--- src/rtl/multicycle_control.sv ---
// Main control FSM for the multicycle MIPS datapath: sequences fetch/decode/execute/memory/write-back
// and drives every datapath select; outputs decode from the state register, gated by mem_ready and zero.
module multicycle_control (
    input  logic       clock,
    input  logic       reset,
    input  logic [5:0] opcode,
    input  logic       zero,
    input  logic       mem_ready,
    output logic       pc_en,
    output logic       ior_d,
    output logic       mem_read,
    output logic       mem_write,
    output logic       ir_write,
    output logic       reg_dst,
    output logic       mem_to_reg,
    output logic       reg_write,
    output logic       alu_src_a,
    output logic [1:0] alu_src_b,
    output logic [1:0] alu_op,
    output logic [1:0] pc_source,
    output logic [3:0] state,
    output logic       instr_done,
    output logic       illegal_op
);
    typedef enum logic [3:0] {
        S_FETCH     = 4'd0,
        S_DECODE    = 4'd1,
        S_MEM_ADDR  = 4'd2,
        S_MEM_READ  = 4'd3,
        S_MEM_WB    = 4'd4,
        S_MEM_WRITE = 4'd5,
        S_EXECUTE   = 4'd6,
        S_R_WB      = 4'd7,
        S_BRANCH    = 4'd8,
        S_JUMP      = 4'd9,
        S_ADDI_EX   = 4'd10,
        S_ADDI_WB   = 4'd11
    } state_t;

    localparam logic [5:0] OP_R    = 6'b000000;
    localparam logic [5:0] OP_LW   = 6'b100011;
    localparam logic [5:0] OP_SW   = 6'b101011;
    localparam logic [5:0] OP_BEQ  = 6'b000100;
    localparam logic [5:0] OP_J    = 6'b000010;
    localparam logic [5:0] OP_ADDI = 6'b001000;

    state_t r_state;
    state_t w_next_state;
    logic   r_illegal_op;
    logic   w_illegal;
    logic   w_pc_write;
    logic   w_pc_write_cond;

    function automatic logic op_is_legal(input logic [5:0] op);
        return (op == OP_R) || (op == OP_LW) || (op == OP_SW) ||
               (op == OP_BEQ) || (op == OP_J) || (op == OP_ADDI);
    endfunction

    assign w_illegal  = (r_state == S_DECODE) && !op_is_legal(opcode);
    assign state      = r_state;
    assign illegal_op = r_illegal_op;

    // State register and the one-cycle illegal-opcode flag
    always_ff @(posedge clock or posedge reset) begin
        if (reset) begin
            r_state      <= S_FETCH;
            r_illegal_op <= 1'b0;
        end else begin
            r_state      <= w_next_state;
            r_illegal_op <= w_illegal;
        end
    end

    // Next-state selection; the opcode is consulted in DECODE and again in MEM_ADDR
    always_comb begin
        w_next_state = S_FETCH;
        case (r_state)
            S_FETCH:     w_next_state = mem_ready ? S_DECODE : S_FETCH;
            S_DECODE: begin
                case (opcode)
                    OP_R:    w_next_state = S_EXECUTE;
                    OP_LW:   w_next_state = S_MEM_ADDR;
                    OP_SW:   w_next_state = S_MEM_ADDR;
                    OP_BEQ:  w_next_state = S_BRANCH;
                    OP_J:    w_next_state = S_JUMP;
                    OP_ADDI: w_next_state = S_ADDI_EX;
                    default: w_next_state = S_FETCH;
                endcase
            end
            S_MEM_ADDR:  w_next_state = (opcode == OP_SW) ? S_MEM_WRITE : S_MEM_READ;
            S_MEM_READ:  w_next_state = mem_ready ? S_MEM_WB : S_MEM_READ;
            S_MEM_WB:    w_next_state = S_FETCH;
            S_MEM_WRITE: w_next_state = mem_ready ? S_FETCH : S_MEM_WRITE;
            S_EXECUTE:   w_next_state = S_R_WB;
            S_R_WB:      w_next_state = S_FETCH;
            S_BRANCH:    w_next_state = S_FETCH;
            S_JUMP:      w_next_state = S_FETCH;
            S_ADDI_EX:   w_next_state = S_ADDI_WB;
            S_ADDI_WB:   w_next_state = S_FETCH;
            default:     w_next_state = S_FETCH;
        endcase
    end

    // Per-state datapath controls; unlisted controls stay 0, including the unused encodings
    always_comb begin
        w_pc_write      = 1'b0;
        w_pc_write_cond = 1'b0;
        ior_d           = 1'b0;
        mem_read        = 1'b0;
        mem_write       = 1'b0;
        ir_write        = 1'b0;
        reg_dst         = 1'b0;
        mem_to_reg      = 1'b0;
        reg_write       = 1'b0;
        alu_src_a       = 1'b0;
        alu_src_b       = 2'b00;
        alu_op          = 2'b00;
        pc_source       = 2'b00;
        instr_done      = 1'b0;
        case (r_state)
            S_FETCH: begin
                mem_read   = 1'b1;
                alu_src_b  = 2'b01;
                ir_write   = mem_ready;
                w_pc_write = mem_ready;
            end
            S_DECODE:    alu_src_b = 2'b11;
            S_MEM_ADDR: begin
                alu_src_a = 1'b1;
                alu_src_b = 2'b10;
            end
            S_MEM_READ: begin
                mem_read = 1'b1;
                ior_d    = 1'b1;
            end
            S_MEM_WB: begin
                reg_write  = 1'b1;
                mem_to_reg = 1'b1;
                instr_done = 1'b1;
            end
            S_MEM_WRITE: begin
                mem_write  = 1'b1;
                ior_d      = 1'b1;
                instr_done = mem_ready;
            end
            S_EXECUTE: begin
                alu_src_a = 1'b1;
                alu_op    = 2'b10;
            end
            S_R_WB: begin
                reg_write  = 1'b1;
                reg_dst    = 1'b1;
                instr_done = 1'b1;
            end
            S_BRANCH: begin
                alu_src_a       = 1'b1;
                alu_op          = 2'b01;
                w_pc_write_cond = 1'b1;
                pc_source       = 2'b01;
                instr_done      = 1'b1;
            end
            S_JUMP: begin
                w_pc_write = 1'b1;
                pc_source  = 2'b10;
                instr_done = 1'b1;
            end
            S_ADDI_EX: begin
                alu_src_a = 1'b1;
                alu_src_b = 2'b10;
            end
            S_ADDI_WB: begin
                reg_write  = 1'b1;
                instr_done = 1'b1;
            end
            default: begin
                w_pc_write = 1'b0;
            end
        endcase
        pc_en = w_pc_write | (w_pc_write_cond & zero);
    end
endmodule

--- config.mk ---
export PLATFORM = asap7
export DESIGN_NAME = multicycle_control
export DESIGN_NICKNAME = d
export VERILOG_FILES = /design/src/rtl/multicycle_control.sv
export SDC_FILE = /design/constraint.sdc
export NUM_CORES = 1
export LEC_CHECK = 0
export CAP_MARGIN = 20
export CELL_PAD_IN_SITES_DETAIL_PLACEMENT = 0
export CELL_PAD_IN_SITES_GLOBAL_PLACEMENT = 1
export CORE_MARGIN = 2.5
export CORE_UTILIZATION = 44
export CORNER = TC
export DETAILED_ROUTE_END_ITERATION = 10
export DONT_BUFFER_PORTS = 1
export GPL_ROUTABILITY_DRIVEN = 0
export PLACE_DENSITY_LB_ADDON = 0.1
export SYNTH_ARGS = -nofsm -noshare
export SYNTH_HDL_FRONTEND = slang
export SYNTH_SLANG_ARGS = --single-unit
--- constraint.sdc ---
# times in ps, capacitances in fF
create_clock -name clock -period 326 [get_ports clock]
set_clock_uncertainty 15 [all_clocks]
set_input_delay 48.9 -clock clock [delete_from_list [all_inputs] [get_ports clock]]
set_output_delay 48.9 -clock clock [all_outputs]
set_load 0.5 [all_outputs]
==> results.sh, run 1 <==
export IMPL_routed_via_count=828
export IMPL_fin_cells=129
export IMPL_start_util_pct=49.6
export IMPL_synth_largest_type_area_fraction_pct=18.8
export IMPL_rows=16
export IMPL_maximum_number_of_pins_on_one_net_before_global_route_repair=15
export IMPL_peakVddDrop_mv=4.56
export IMPL_synth_area_top_cells="DFFASRHQNx1 19%, AND3x1 12%, AND2x2 11%"
export IMPL_final_seq_area_sq_um=1.90
export IMPL_worst_endpoint_arrival_ps=239
export IMPL_floorplan_io_pins=31
export IMPL_cts_max_level=1
export IMPL_grt_setup_unrepaired="false"
export IMPL_hpwlAfterDp_um=219
export IMPL_nNetsFinal=108
export IMPL_seq_area_frac_synth_pct=18.8
export IMPL_numPlacedInstances=124
export IMPL_max_cap_violations=0
export IMPL_cts_buffers=3
export IMPL_synth_seq_cells=5
export IMPL_grt_pass1_vias=779
export IMPL_critPathLaunchType="register"
export IMPL_grt_pass1_wl_um=416
export IMPL_die_area_sq_um=95.7
export IMPL_layout_filler_cells=125
export IMPL_multi_input_area_sq_um=6.50
export IMPL_drt_wirelength_per_cell_um=2.08
export IMPL_worstSetupPathType="reg2out"
export IMPL_cts_sinks=5
export IMPL_layout_cells_most_common="AND3x1"
export IMPL_run_status="completed"
export IMPL_timing_final_ws_setup_ps=23.4
export IMPL_post_synth_top_area_cell="DFFASRHQNx1"
export IMPL_die_h_um=9.79
export IMPL_fmax_ghz=3.31
export IMPL_coreArea_sq_um=20.3
export IMPL_power_density_nw_per_um2=14700
export IMPL_clockBufferDepth=2
export IMPL_post_syn_area_sq_um=10.1
export IMPL_synth_area_per_cell_sq_um=0.108
export IMPL_ant_nets=0
export IMPL_cp_max_fo=9
export IMPL_report_power_total_mw=0.160
export IMPL_drt_iter0_markers=34
export IMPL_post_synthesis_cell_type_count=28
export IMPL_endpoint_kind="primary output"
export IMPL_globalRouteTotalUtil_pct=3.43
export IMPL_min_period_ps=303
export IMPL_path_clk_slew_ps=13
export IMPL_relSlewSlack_pct=71.2
export IMPL_final_cell_mix="14 x AND3x1, 13 x AND2x2, 9 x INVx1"
export IMPL_drt_pass1_iter_count=3
export IMPL_setup_total_negative_slack_ps=0
export IMPL_report_final_slew_viol_count=0
export IMPL_drive_gt1_share_pct=33.0
export IMPL_totalWireLength_um=268
export IMPL_hold_class="in2async"
export IMPL_synth_warning_count=1
export IMPL_ctsRootBufferMaster="BUFx2"
export IMPL_cts_repair_resize_count=0
export IMPL_number_of_instances_in_the_synthesized_netlist=93
export IMPL_areaGrowthSynthToFinish_pct=7.81
export IMPL_later_pin_clock_latency_in_the_skew_report_ps=36
export IMPL_vias_per_cell=6.42
export IMPL_num_antenna_cells=0
export IMPL_fin_crit_sh_pct=92.8
export IMPL_worst_slew_pin_transition_ps=92.1
export IMPL_report_final_setup_viol=0
export IMPL_grt_overflow_total=0
export IMPL_drc=0
export IMPL_crit_required_ps=262
export IMPL_cellLeakagePower_nw=8.95
export IMPL_io_buffer_count=0
export IMPL_die_width_um=9.79
export IMPL_final_number_of_hold_violating_endpoints=0
export IMPL_pre_cts_ws_ps=61.3
export IMPL_tritoncts="done"
[Yosys cell counts]
master and n:
AND3x1 14, AND2x2 13, INVx1 9, OR3x1 7
AO21x1 6, NAND2x1 6, DFFASRHQNx1 5, AO221x1 4
BUFx6f 4, NOR2x1 3, AO32x1 2, BUFx3 2
INVx3 2, OA21x2 2, AND2x4 1, AND4x1 1
AO222x2 1, BUFx2 1, BUFx4f 1, INVx2 1
INVx4 1, OA211x2 1, OAI21x1 1, OR2x2 1
OR5x1 1, TIEHIx1 1, XNOR2x2 1, XOR2x1 1
[worst max-delay path, stage by stage, from the launching register on]
cell and delay, ps:
DFFASRHQNx1 91, XOR2x1 40, AO32x1 38, AO221x1 32
[power by group]
group | internal [mW] | total, mW | switching (mW)
clock network | 0.0123 | 0.0199 | 0.00768
registers | 0.0236 | 0.0345 | 0.0109
logic | 0.0526 | 0.105 | 0.0525
[worst paths after layout]
check / startpoint / end / slack (ps) / cells past startpoint
worst max register to register: state[2]$_DFF_PP0_ / state[1]$_DFF_PP0_ / 65 / 5
worst min register to register: state[3]$_DFF_PP0_ / state[2]$_DFF_PP0_ / 90 / 1
min in group clock: opcode[3] / state[1]$_DFF_PP0_ / 15 / 2
worst min-delay path: reset / state[0]$_DFF_PP0_ / 3 / 2
worst max-delay path: state[3]$_DFF_PP0_ / instr_done / 23 / 3
max in group asynchronous: reset / state[1]$_DFF_PP0_ / 280 / 2
[logic make-up after synthesis]
| kind of cell | share of synthesized area, % |
|---|---|
| flops | 18.8 |
| xor+xnor | 3.33 |
| other cells | 0.434 |
| compound gates | 19.4 |
| simple gates | 41.8 |
| buf+inv | 16.2 |
[flip-flops by register name, summed over array words and instances (netlist names)]
signal / cells
illegal_op: 1
state: 4
[cell type report]
cell class              count  share of cell area (%)
repair buffers              4                    3.09
clock buffers               4                    2.68
flip-flops and latches      5                    17.4
well taps                  32                    8.59
inverters                  13                    6.31
tie cells                   5                    2.01
multi-input cells          66                    59.9
[metal layers]
metal | track usage, % | vias up | wire, um
M7 | 0 | - | 0
M5 | 2.84 | 0 | 32
M6 | 0 | 0 | 0
M1 | - | 317 | -
M3 | 5.52 | 59 | 109
M4 | 2.44 | 27 | 36
M2 | 6.35 | 425 | 90
[per-stage QoR]
step           instance area (sq um)  util, %  hold WS [ps]
6_report                        10.9     53.5          3.44
5_1_grt                         10.9     53.5          2.38
2_1_floorplan                   10.2        -          23.4
3_5_place_dp                    10.5     51.7          25.9
4_1_cts                         10.9     53.5          3.34
3_3_place_gp                    10.5     51.7          26.0
[repair_timing]
action                    in CTS  in global routing
hold buffers                   1                  0
hold endpoints to repair       5                  0
setup buffers                  0                  0
Note: power is estimated with default switching activity, not from simulation.
==> inputs of run 2 (changes only) <==
--- a/config.mk
+++ b/config.mk
@@ -5,12 +5,14 @@
 export SDC_FILE = /design/constraint.sdc
 export NUM_CORES = 1
 export LEC_CHECK = 0
+export ABC_AREA = 1
 export CAP_MARGIN = 20
 export CELL_PAD_IN_SITES_DETAIL_PLACEMENT = 0
 export CELL_PAD_IN_SITES_GLOBAL_PLACEMENT = 1
-export CORE_MARGIN = 2.5
-export CORE_UTILIZATION = 44
+export CORE_MARGIN = 1.2
+export CORE_UTILIZATION = 45
 export CORNER = TC
+export CTS_CLUSTER_DIAMETER = 50
 export DETAILED_ROUTE_END_ITERATION = 10
 export DONT_BUFFER_PORTS = 1
 export GPL_ROUTABILITY_DRIVEN = 0
==> run 2 against run 1 <==
Net effect:
- via count shrank 3.1%
- clock power about the same
- sequential power down 8.4%
- routed wire length fell by 23%
- area after synthesis grew 12%
- core utilization increased by 2.1 points
- critical endpoint unchanged
- largest power group unchanged
- flip-flop and latch count unchanged
- count of clock-buffer cells in the layout unchanged
- hold slack worse by 0.14 ps
- die area down 43%
==> results.sh, run 2 <==
export IMPL_final_cell_mix="21 x NAND2x1, 19 x NOR2x1, 11 x INVx1"
export IMPL_p_int_mw=0.0604
export IMPL_share_of_total_power_in_the_clock_network_pct=15.0
export IMPL_start_util_pct=49.8
export IMPL_critPathLaunchType="register"
export IMPL_post_synth_top_area_cell="DFFASRHQNx1"
export IMPL_coreArea_sq_um=22.6
export IMPL_grt_setup_unrepaired="false"
export IMPL_seq_area_frac_synth_pct=16.9
export IMPL_layout_filler_cells=141
export IMPL_io_buffer_count=0
export IMPL_peakVddDrop_mv=4.16
export IMPL_crit_path_max_incr_delay_ps=92
export IMPL_p_switching_mw=0.0734
export IMPL_drive_gt1_share_pct=26.6
export IMPL_synthMostInstantiatedCell="NAND2x1"
export IMPL_synth_area_top_cells="DFFASRHQNx1 17%, NAND2x1 16%, NOR2x1 15%"
export IMPL_hpwlAfterDp_um=181
export IMPL_num_antenna_cells=0
export IMPL_worstSetupPathType="reg2out"
export IMPL_power_density_nw_per_um2=10700
export IMPL_final_number_of_hold_violating_endpoints=0
export IMPL_synth_seq_cells=5
export IMPL_setup_total_negative_slack_ps=0
export IMPL_worst_endpoint_arrival_ps=243
export IMPL_cts_sinks=5
export IMPL_utilization_pct=55.7
export IMPL_cellLeakagePower_nw=8.82
export IMPL_layout_cell_area_non_filler_sq_um=12.6
export IMPL_m4_wl_um=30
export IMPL_drt_m2_wl_um=73
export IMPL_synth_area_per_cell_sq_um=0.110
export IMPL_globalRouteTotalUtil_pct=5.02
export IMPL_sequentialPowerShare_pct=23.6
export IMPL_number_of_instances_in_the_synthesized_netlist=102
export IMPL_path_clk_slew_ps=13
export IMPL_later_pin_clock_latency_in_the_skew_report_ps=36
export IMPL_detailroute_wirelength_m3_um=85
export IMPL_crit_path_max_delay_cell_type="DFFASRHQNx1"
export IMPL_report_final_setup_viol=0
export IMPL_grt_pass1_wl_um=335
export IMPL_cts_max_level=1
export IMPL_die_width_um=7.40
export IMPL_hold_class="in2async"
export IMPL_grt_pass1_vias=813
export IMPL_routed_via_count=802
export IMPL_layout_cells_most_common="NAND2x1"
export IMPL_clockBufferDepth=2
export IMPL_drt_iter0_markers=0
export IMPL_min_period_ps=307
export IMPL_reg2regPathDepth=6
export IMPL_ant_nets=0
export IMPL_tritoncts="done"
export IMPL_timing_critical_path_cells="INVx4, NOR2x1, NAND2x1, OA21x2, NAND2x1"
export IMPL_post_synthesis_cell_type_count=21
export IMPL_power_switching_fraction_pct=54.9
export IMPL_crit_required_ps=262
export IMPL_ys_top_cells_by_count="21 x NAND2x1, 19 x NOR2x1, 11 x INVx1"
export IMPL_path_common_cell="NAND2x1"
export IMPL_synth_largest_type_area_fraction_pct=16.9
export IMPL_relSlewSlack_pct=73.2
export IMPL_cp_max_fo=6
export IMPL_vias_per_cell=5.61
export IMPL_endpoint_kind="primary output"
export IMPL_drt_pass1_iter_count=1
export IMPL_fin_crit_sh_pct=94.3
export IMPL_maxUsedRoutingLayer="M5"
export IMPL_cts_buffers=3
export IMPL_nNetsFinal=120
export IMPL_floorplan_io_pins=31
export IMPL_totalWireLength_um=207
export IMPL_power_share_combinational_pct=61.4
export IMPL_report_final_slew_viol_count=0
export IMPL_die_area_sq_um=54.7
export IMPL_run_status="completed"
export IMPL_fmax_ghz=3.25
export IMPL_maximum_number_of_pins_on_one_net_before_global_route_repair=7
export IMPL_ctsRootBufferMaster="BUFx2"
export IMPL_drc=0
export IMPL_max_cap_violations=0
export IMPL_areaGrowthSynthToFinish_pct=11.7
export IMPL_synth_warning_count=1
export IMPL_drt_wirelength_per_cell_um=1.45
export IMPL_area_of_placed_instances_sq_um=12.2
export IMPL_worst_slew_pin_transition_ps=85.9
export IMPL_die_h_um=7.40
export IMPL_async_reset_ff_share_pct=100
export IMPL_flip_flop_count_of_the_largest_register_all_copies_and_words_added=4
export IMPL_synth_flop_cell="DFFASRHQNx1"
export IMPL_rows=17
export IMPL_grt_overflow_total=0
export IMPL_post_syn_area_sq_um=11.2
run 2: changes by cell type after synthesis, sizes merged, moves of 6 or more:
| cell | before | now |
|---|---|---|
| NAND2 | 6 | 25 |
| AND2 | 14 | 4 |
| BUF | 8 | 2 |
| AND3 | 14 | 2 |
| NOR2 | 3 | 25 |
| OR3 | 7 | 0 |
| NAND3 | 0 | 6 |
| AO21 | 6 | 0 |
run 2: logic make-up (layout without fill, tap and decap cells):
kind of cell | after synthesis | after routing | share of synthesized area [%]
flip-flops | 5 | 5 | 16.9
other | 1 | 5 | 0.389
XOR/XNOR | 1 | 1 | 1.43
AO/OA/AOI/OAI | 12 | 12 | 12.6
AND/OR/NAND/NOR | 63 | 63 | 58.1
buffers and inverters | 20 | 23 | 10.6
run 2: worst paths after layout:
| check | startpoint | end | slack, ps |
|---|---|---|---|
| worst min register to register | state[3]$_DFF_PP0_ | state[3]$_DFF_PP0_ | 100 |
| worst max-delay path | state[1]$_DFF_PP0_ | instr_done | 19 |
| max in group asynchronous | reset | state[2]$_DFF_PP0_ | 280 |
| min in group clock | mem_ready | state[0]$_DFF_PP0_ | 11 |
| worst min-delay path | reset | state[3]$_DFF_PP0_ | 3 |
| worst max register to register | state[0]$_DFF_PP0_ | state[0]$_DFF_PP0_ | 86 |
run 2: worst max-delay path, delay by kind of cell, from the launching register on:
family | cells | cell delay, ps
and+or+nand+nor | 3 | 56
AOI/OAI and AO/OA | 1 | 31
buffers and inverters | 1 | 27
DFF | 1 | 92
run 2: power by group through the flow:
stage / sequential [mW] / clock (mW) / combinational, mW
floorplan: 0.0283 / 0 / 0.0809
global placement: 0.0318 / 0 / 0.0828
detailed placement: 0.0318 / 0 / 0.0828
CTS: 0.0315 / 0.0201 / 0.0835
global route: 0.0322 / 0.0209 / 0.0876
finish: 0.0316 / 0.0201 / 0.0821
run 2: through the flow:
stage / power [mW] / hold slack (ps) / cells / worst slack [ps]
final: 0.134 / 3.31 / 143 / 18.7
after global routing: 0.141 / 4.10 / 143 / 8.71
after CTS: 0.135 / 3.67 / 143 / 19.4
after detailed placement: 0.115 / 25.7 / 138 / 60.3
after global placement: 0.115 / 25.3 / 138 / 60.8
after floorplan: 0.109 / 23.4 / 106 / 72.7
run 2: what timing repair did:
action                    in CTS  in global routing
hold endpoints to repair       5                  0
gates resized for setup        0                  0
hold buffers                   1                  0
setup buffers                  0                  0
run 2: layout make-up:
cell class	instances	area [sq um]	share of cell area (%)
tie	5	0.219	1.74
multi-input combinational	76	8.11	64.6
clock buffer	4	0.292	2.32
timing repair buffer	1	0.0729	0.581
inverter	18	0.977	7.78
tap	34	0.991	7.90
sequential	5	1.90	15.1
run 2: per-layer routing:
metal	up-vias	global-route usage, %
M2	422	9.48
M6	0	0
M1	314	-
M7	-	0
M5	0	3.03
M3	51	9.39
M4	15	2.95
==> inputs of run 3 (changes only) <==
--- a/config.mk
+++ b/config.mk
@@ -12,7 +12,9 @@
 export CORE_MARGIN = 1.2
 export CORE_UTILIZATION = 45
 export CORNER = TC
+export CTS_BUF_LIST = BUFx4_ASAP7_75t_R BUFx8_ASAP7_75t_R BUFx16f_ASAP7_75t_R
 export CTS_CLUSTER_DIAMETER = 50
+export CTS_CLUSTER_SIZE = 12
 export DETAILED_ROUTE_END_ITERATION = 10
 export DONT_BUFFER_PORTS = 1
 export GPL_ROUTABILITY_DRIVEN = 0
==> constraint.sdc (replaced) <==
# times in ps, capacitances in fF
create_clock -name clock -period 326 [get_ports clock]
set_clock_uncertainty 15 [all_clocks]
set_input_delay 32.6 -clock clock [delete_from_list [all_inputs] [get_ports clock]]
set_output_delay 32.6 -clock clock [all_outputs]
set_load 0.5 [all_outputs]
==> run 3 against run 2 <==
Net effect:
- clock power increased by 48%
- routed wire length increased by 2.4%
- flip-flop and latch count unchanged
- fmax increased by 3.0%
- hold slack improved by 1.0 ps
- count of clock-buffer cells in the layout unchanged
- via count increased by 1.7%
- critical path type unchanged
- highest routed layer unchanged
==> results.sh, run 3 (synthesis gave the netlist of run 2 again) <==
export IMPL_ctsRootBufferMaster="BUFx4"
export IMPL_run_status="completed"
export IMPL_flip_flop_count_of_the_largest_register_all_copies_and_words_added=4
export IMPL_vias_per_cell=5.55
export IMPL_timing_critical_path_cells="INVx4, NOR2x1, NAND2x1, OA21x2, NAND2x1"
export IMPL_cts_max_level=1
export IMPL_rows=17
export IMPL_power_density_nw_per_um2=11100
export IMPL_io_buffer_count=0
export IMPL_totalWireLength_um=212
export IMPL_tritoncts="done"
export IMPL_drt_iter0_markers=0
export IMPL_worstReg2RegStart="state[0]$_DFF_PP0_"
export IMPL_utilization_pct=57.5
export IMPL_critical_path_n_buffers_inverters=1
export IMPL_grt_pass1_wl_um=348
export IMPL_relSlewSlack_pct=73.5
export IMPL_final_number_of_hold_violating_endpoints=0
export IMPL_worst_endpoint_arrival_ps=251
export IMPL_areaGrowthSynthToFinish_pct=15.3
export IMPL_routed_via_count=816
export IMPL_report_final_setup_viol=0
export IMPL_pre_cts_ws_ps=76.6
export IMPL_endpoint_kind="primary output"
export IMPL_fin_cells=147
export IMPL_cts_buffers=3
export IMPL_final_cell_mix="21 x NAND2x1, 19 x NOR2x1, 11 x INVx1"
export IMPL_path_common_cell="NAND2x1"
export IMPL_cts_sinks=5
export IMPL_critical_path_top_delay_family="flip-flops"
export IMPL_layout_cells_most_common="NAND2x1"
export IMPL_hpwlAfterDp_um=181
export IMPL_crit_path_max_delay_cell_type="DFFASRHQNx1"
export IMPL_grt_overflow_total=0
export IMPL_maximum_number_of_pins_on_one_net_before_global_route_repair=7
export IMPL_fin_crit_sh_pct=91.5
export IMPL_floorplan_io_pins=31
export IMPL_report_power_total_mw=0.144
export IMPL_hold_slack_ps=4.35
export IMPL_crit_required_ps=278
export IMPL_min_period_ps=298
export IMPL_globalRouteTotalUtil_pct=5.19
export IMPL_path_clk_slew_ps=12
export IMPL_die_h_um=7.40
export IMPL_cts_repair_resize_count=0
export IMPL_die_width_um=7.40
export IMPL_num_antenna_cells=0
export IMPL_peakVddDrop_mv=4.43
export IMPL_setup_total_negative_slack_ps=0
export IMPL_hold_path_startpoint="mem_ready"
export IMPL_critPathLaunchType="register"
export IMPL_worst_slew_pin_transition_ps=84.7
export IMPL_start_util_pct=49.8
export IMPL_report_final_slew_viol_count=0
export IMPL_drt_wirelength_per_cell_um=1.44
export IMPL_ant_nets=0
export IMPL_layout_cell_area_non_filler_sq_um=13.0
export IMPL_grt_pass1_vias=850
export IMPL_crit_path_max_incr_delay_ps=91
export IMPL_grt_setup_unrepaired="false"
export IMPL_timing_final_ws_setup_ps=27.7
export IMPL_worstSetupStartpoint="state[1]$_DFF_PP0_"
export IMPL_fmax_ghz=3.35
export IMPL_max_cap_violations=0
export IMPL_coreArea_sq_um=22.6
export IMPL_hold_class="in2reg"
export IMPL_drc=0
export IMPL_cellLeakagePower_nw=9.30
export IMPL_cp_max_fo=6
export IMPL_cts_post_setup_buffers_inserted=0
export IMPL_area_of_placed_instances_sq_um=12.2
export IMPL_worstSetupPathType="reg2out"
export IMPL_numPlacedInstances=138
export IMPL_later_pin_clock_latency_in_the_skew_report_ps=45
export IMPL_die_area_sq_um=54.7
export IMPL_nNetsFinal=124
export IMPL_drive_gt1_share_pct=29.2
export IMPL_drt_pass1_iter_count=1
export IMPL_clockBufferDepth=2
[run 3: worst paths after layout]
check                                  endpoint  slack [ps]  cells after the start
max                                  instr_done          28                      5
min                          state[0]$_DFF_PP0_           4                      4
max reg2reg                  state[0]$_DFF_PP0_          88                      6
min reg2reg                  state[3]$_DFF_PP0_         100                      3
max in group asynchronous  illegal_op$_DFF_PP0_         275                      4
min in group asynchronous    state[3]$_DFF_PP0_           6                      4
[run 3: what timing repair did]
item | in CTS | in global routing
setup endpoints to repair | 0 | 0
hold endpoints to repair | 8 | 0
hold buffers | 5 | 0
[run 3: final cells by class]
type / instances / area, sq um
clock buffer: 4 / 0.408
fill: 147 / 9.59
inverter: 18 / 0.977
multi-input combinational: 76 / 8.11
sequential: 5 / 1.90
tap: 34 / 0.991
tie: 5 / 0.219
timing repair buffer: 5 / 0.365
[run 3: power breakdown]
part	internal [mW]	switching [mW]	total, mW	leakage (nW)
sequential	0.0212	0.0103	0.0315	0.772
combinational	0.0275	0.0555	0.0830	8.05
clock	0.0217	0.00794	0.0297	0.477
total	0.0704	0.0737	0.144	9.30
[run 3: tightest hold or removal path, delay by kind of cell]
kind	cells	cell delay [ps]
compound gates	1	9
buf+inv	1	12
simple gates	2	23
[run 3: metal layers]
| metal | routed length [um] | GRT usage [%] | vias up |
|---|---|---|---|
| M6 | 0 | 0 | 0 |
| M2 | 74 | 9.69 | 434 |
| M3 | 91 | 10.1 | 44 |
| M1 | - | - | 322 |
| M7 | 0 | 0 | - |
| M5 | 17 | 2.86 | 0 |
| M4 | 29 | 2.95 | 16 |
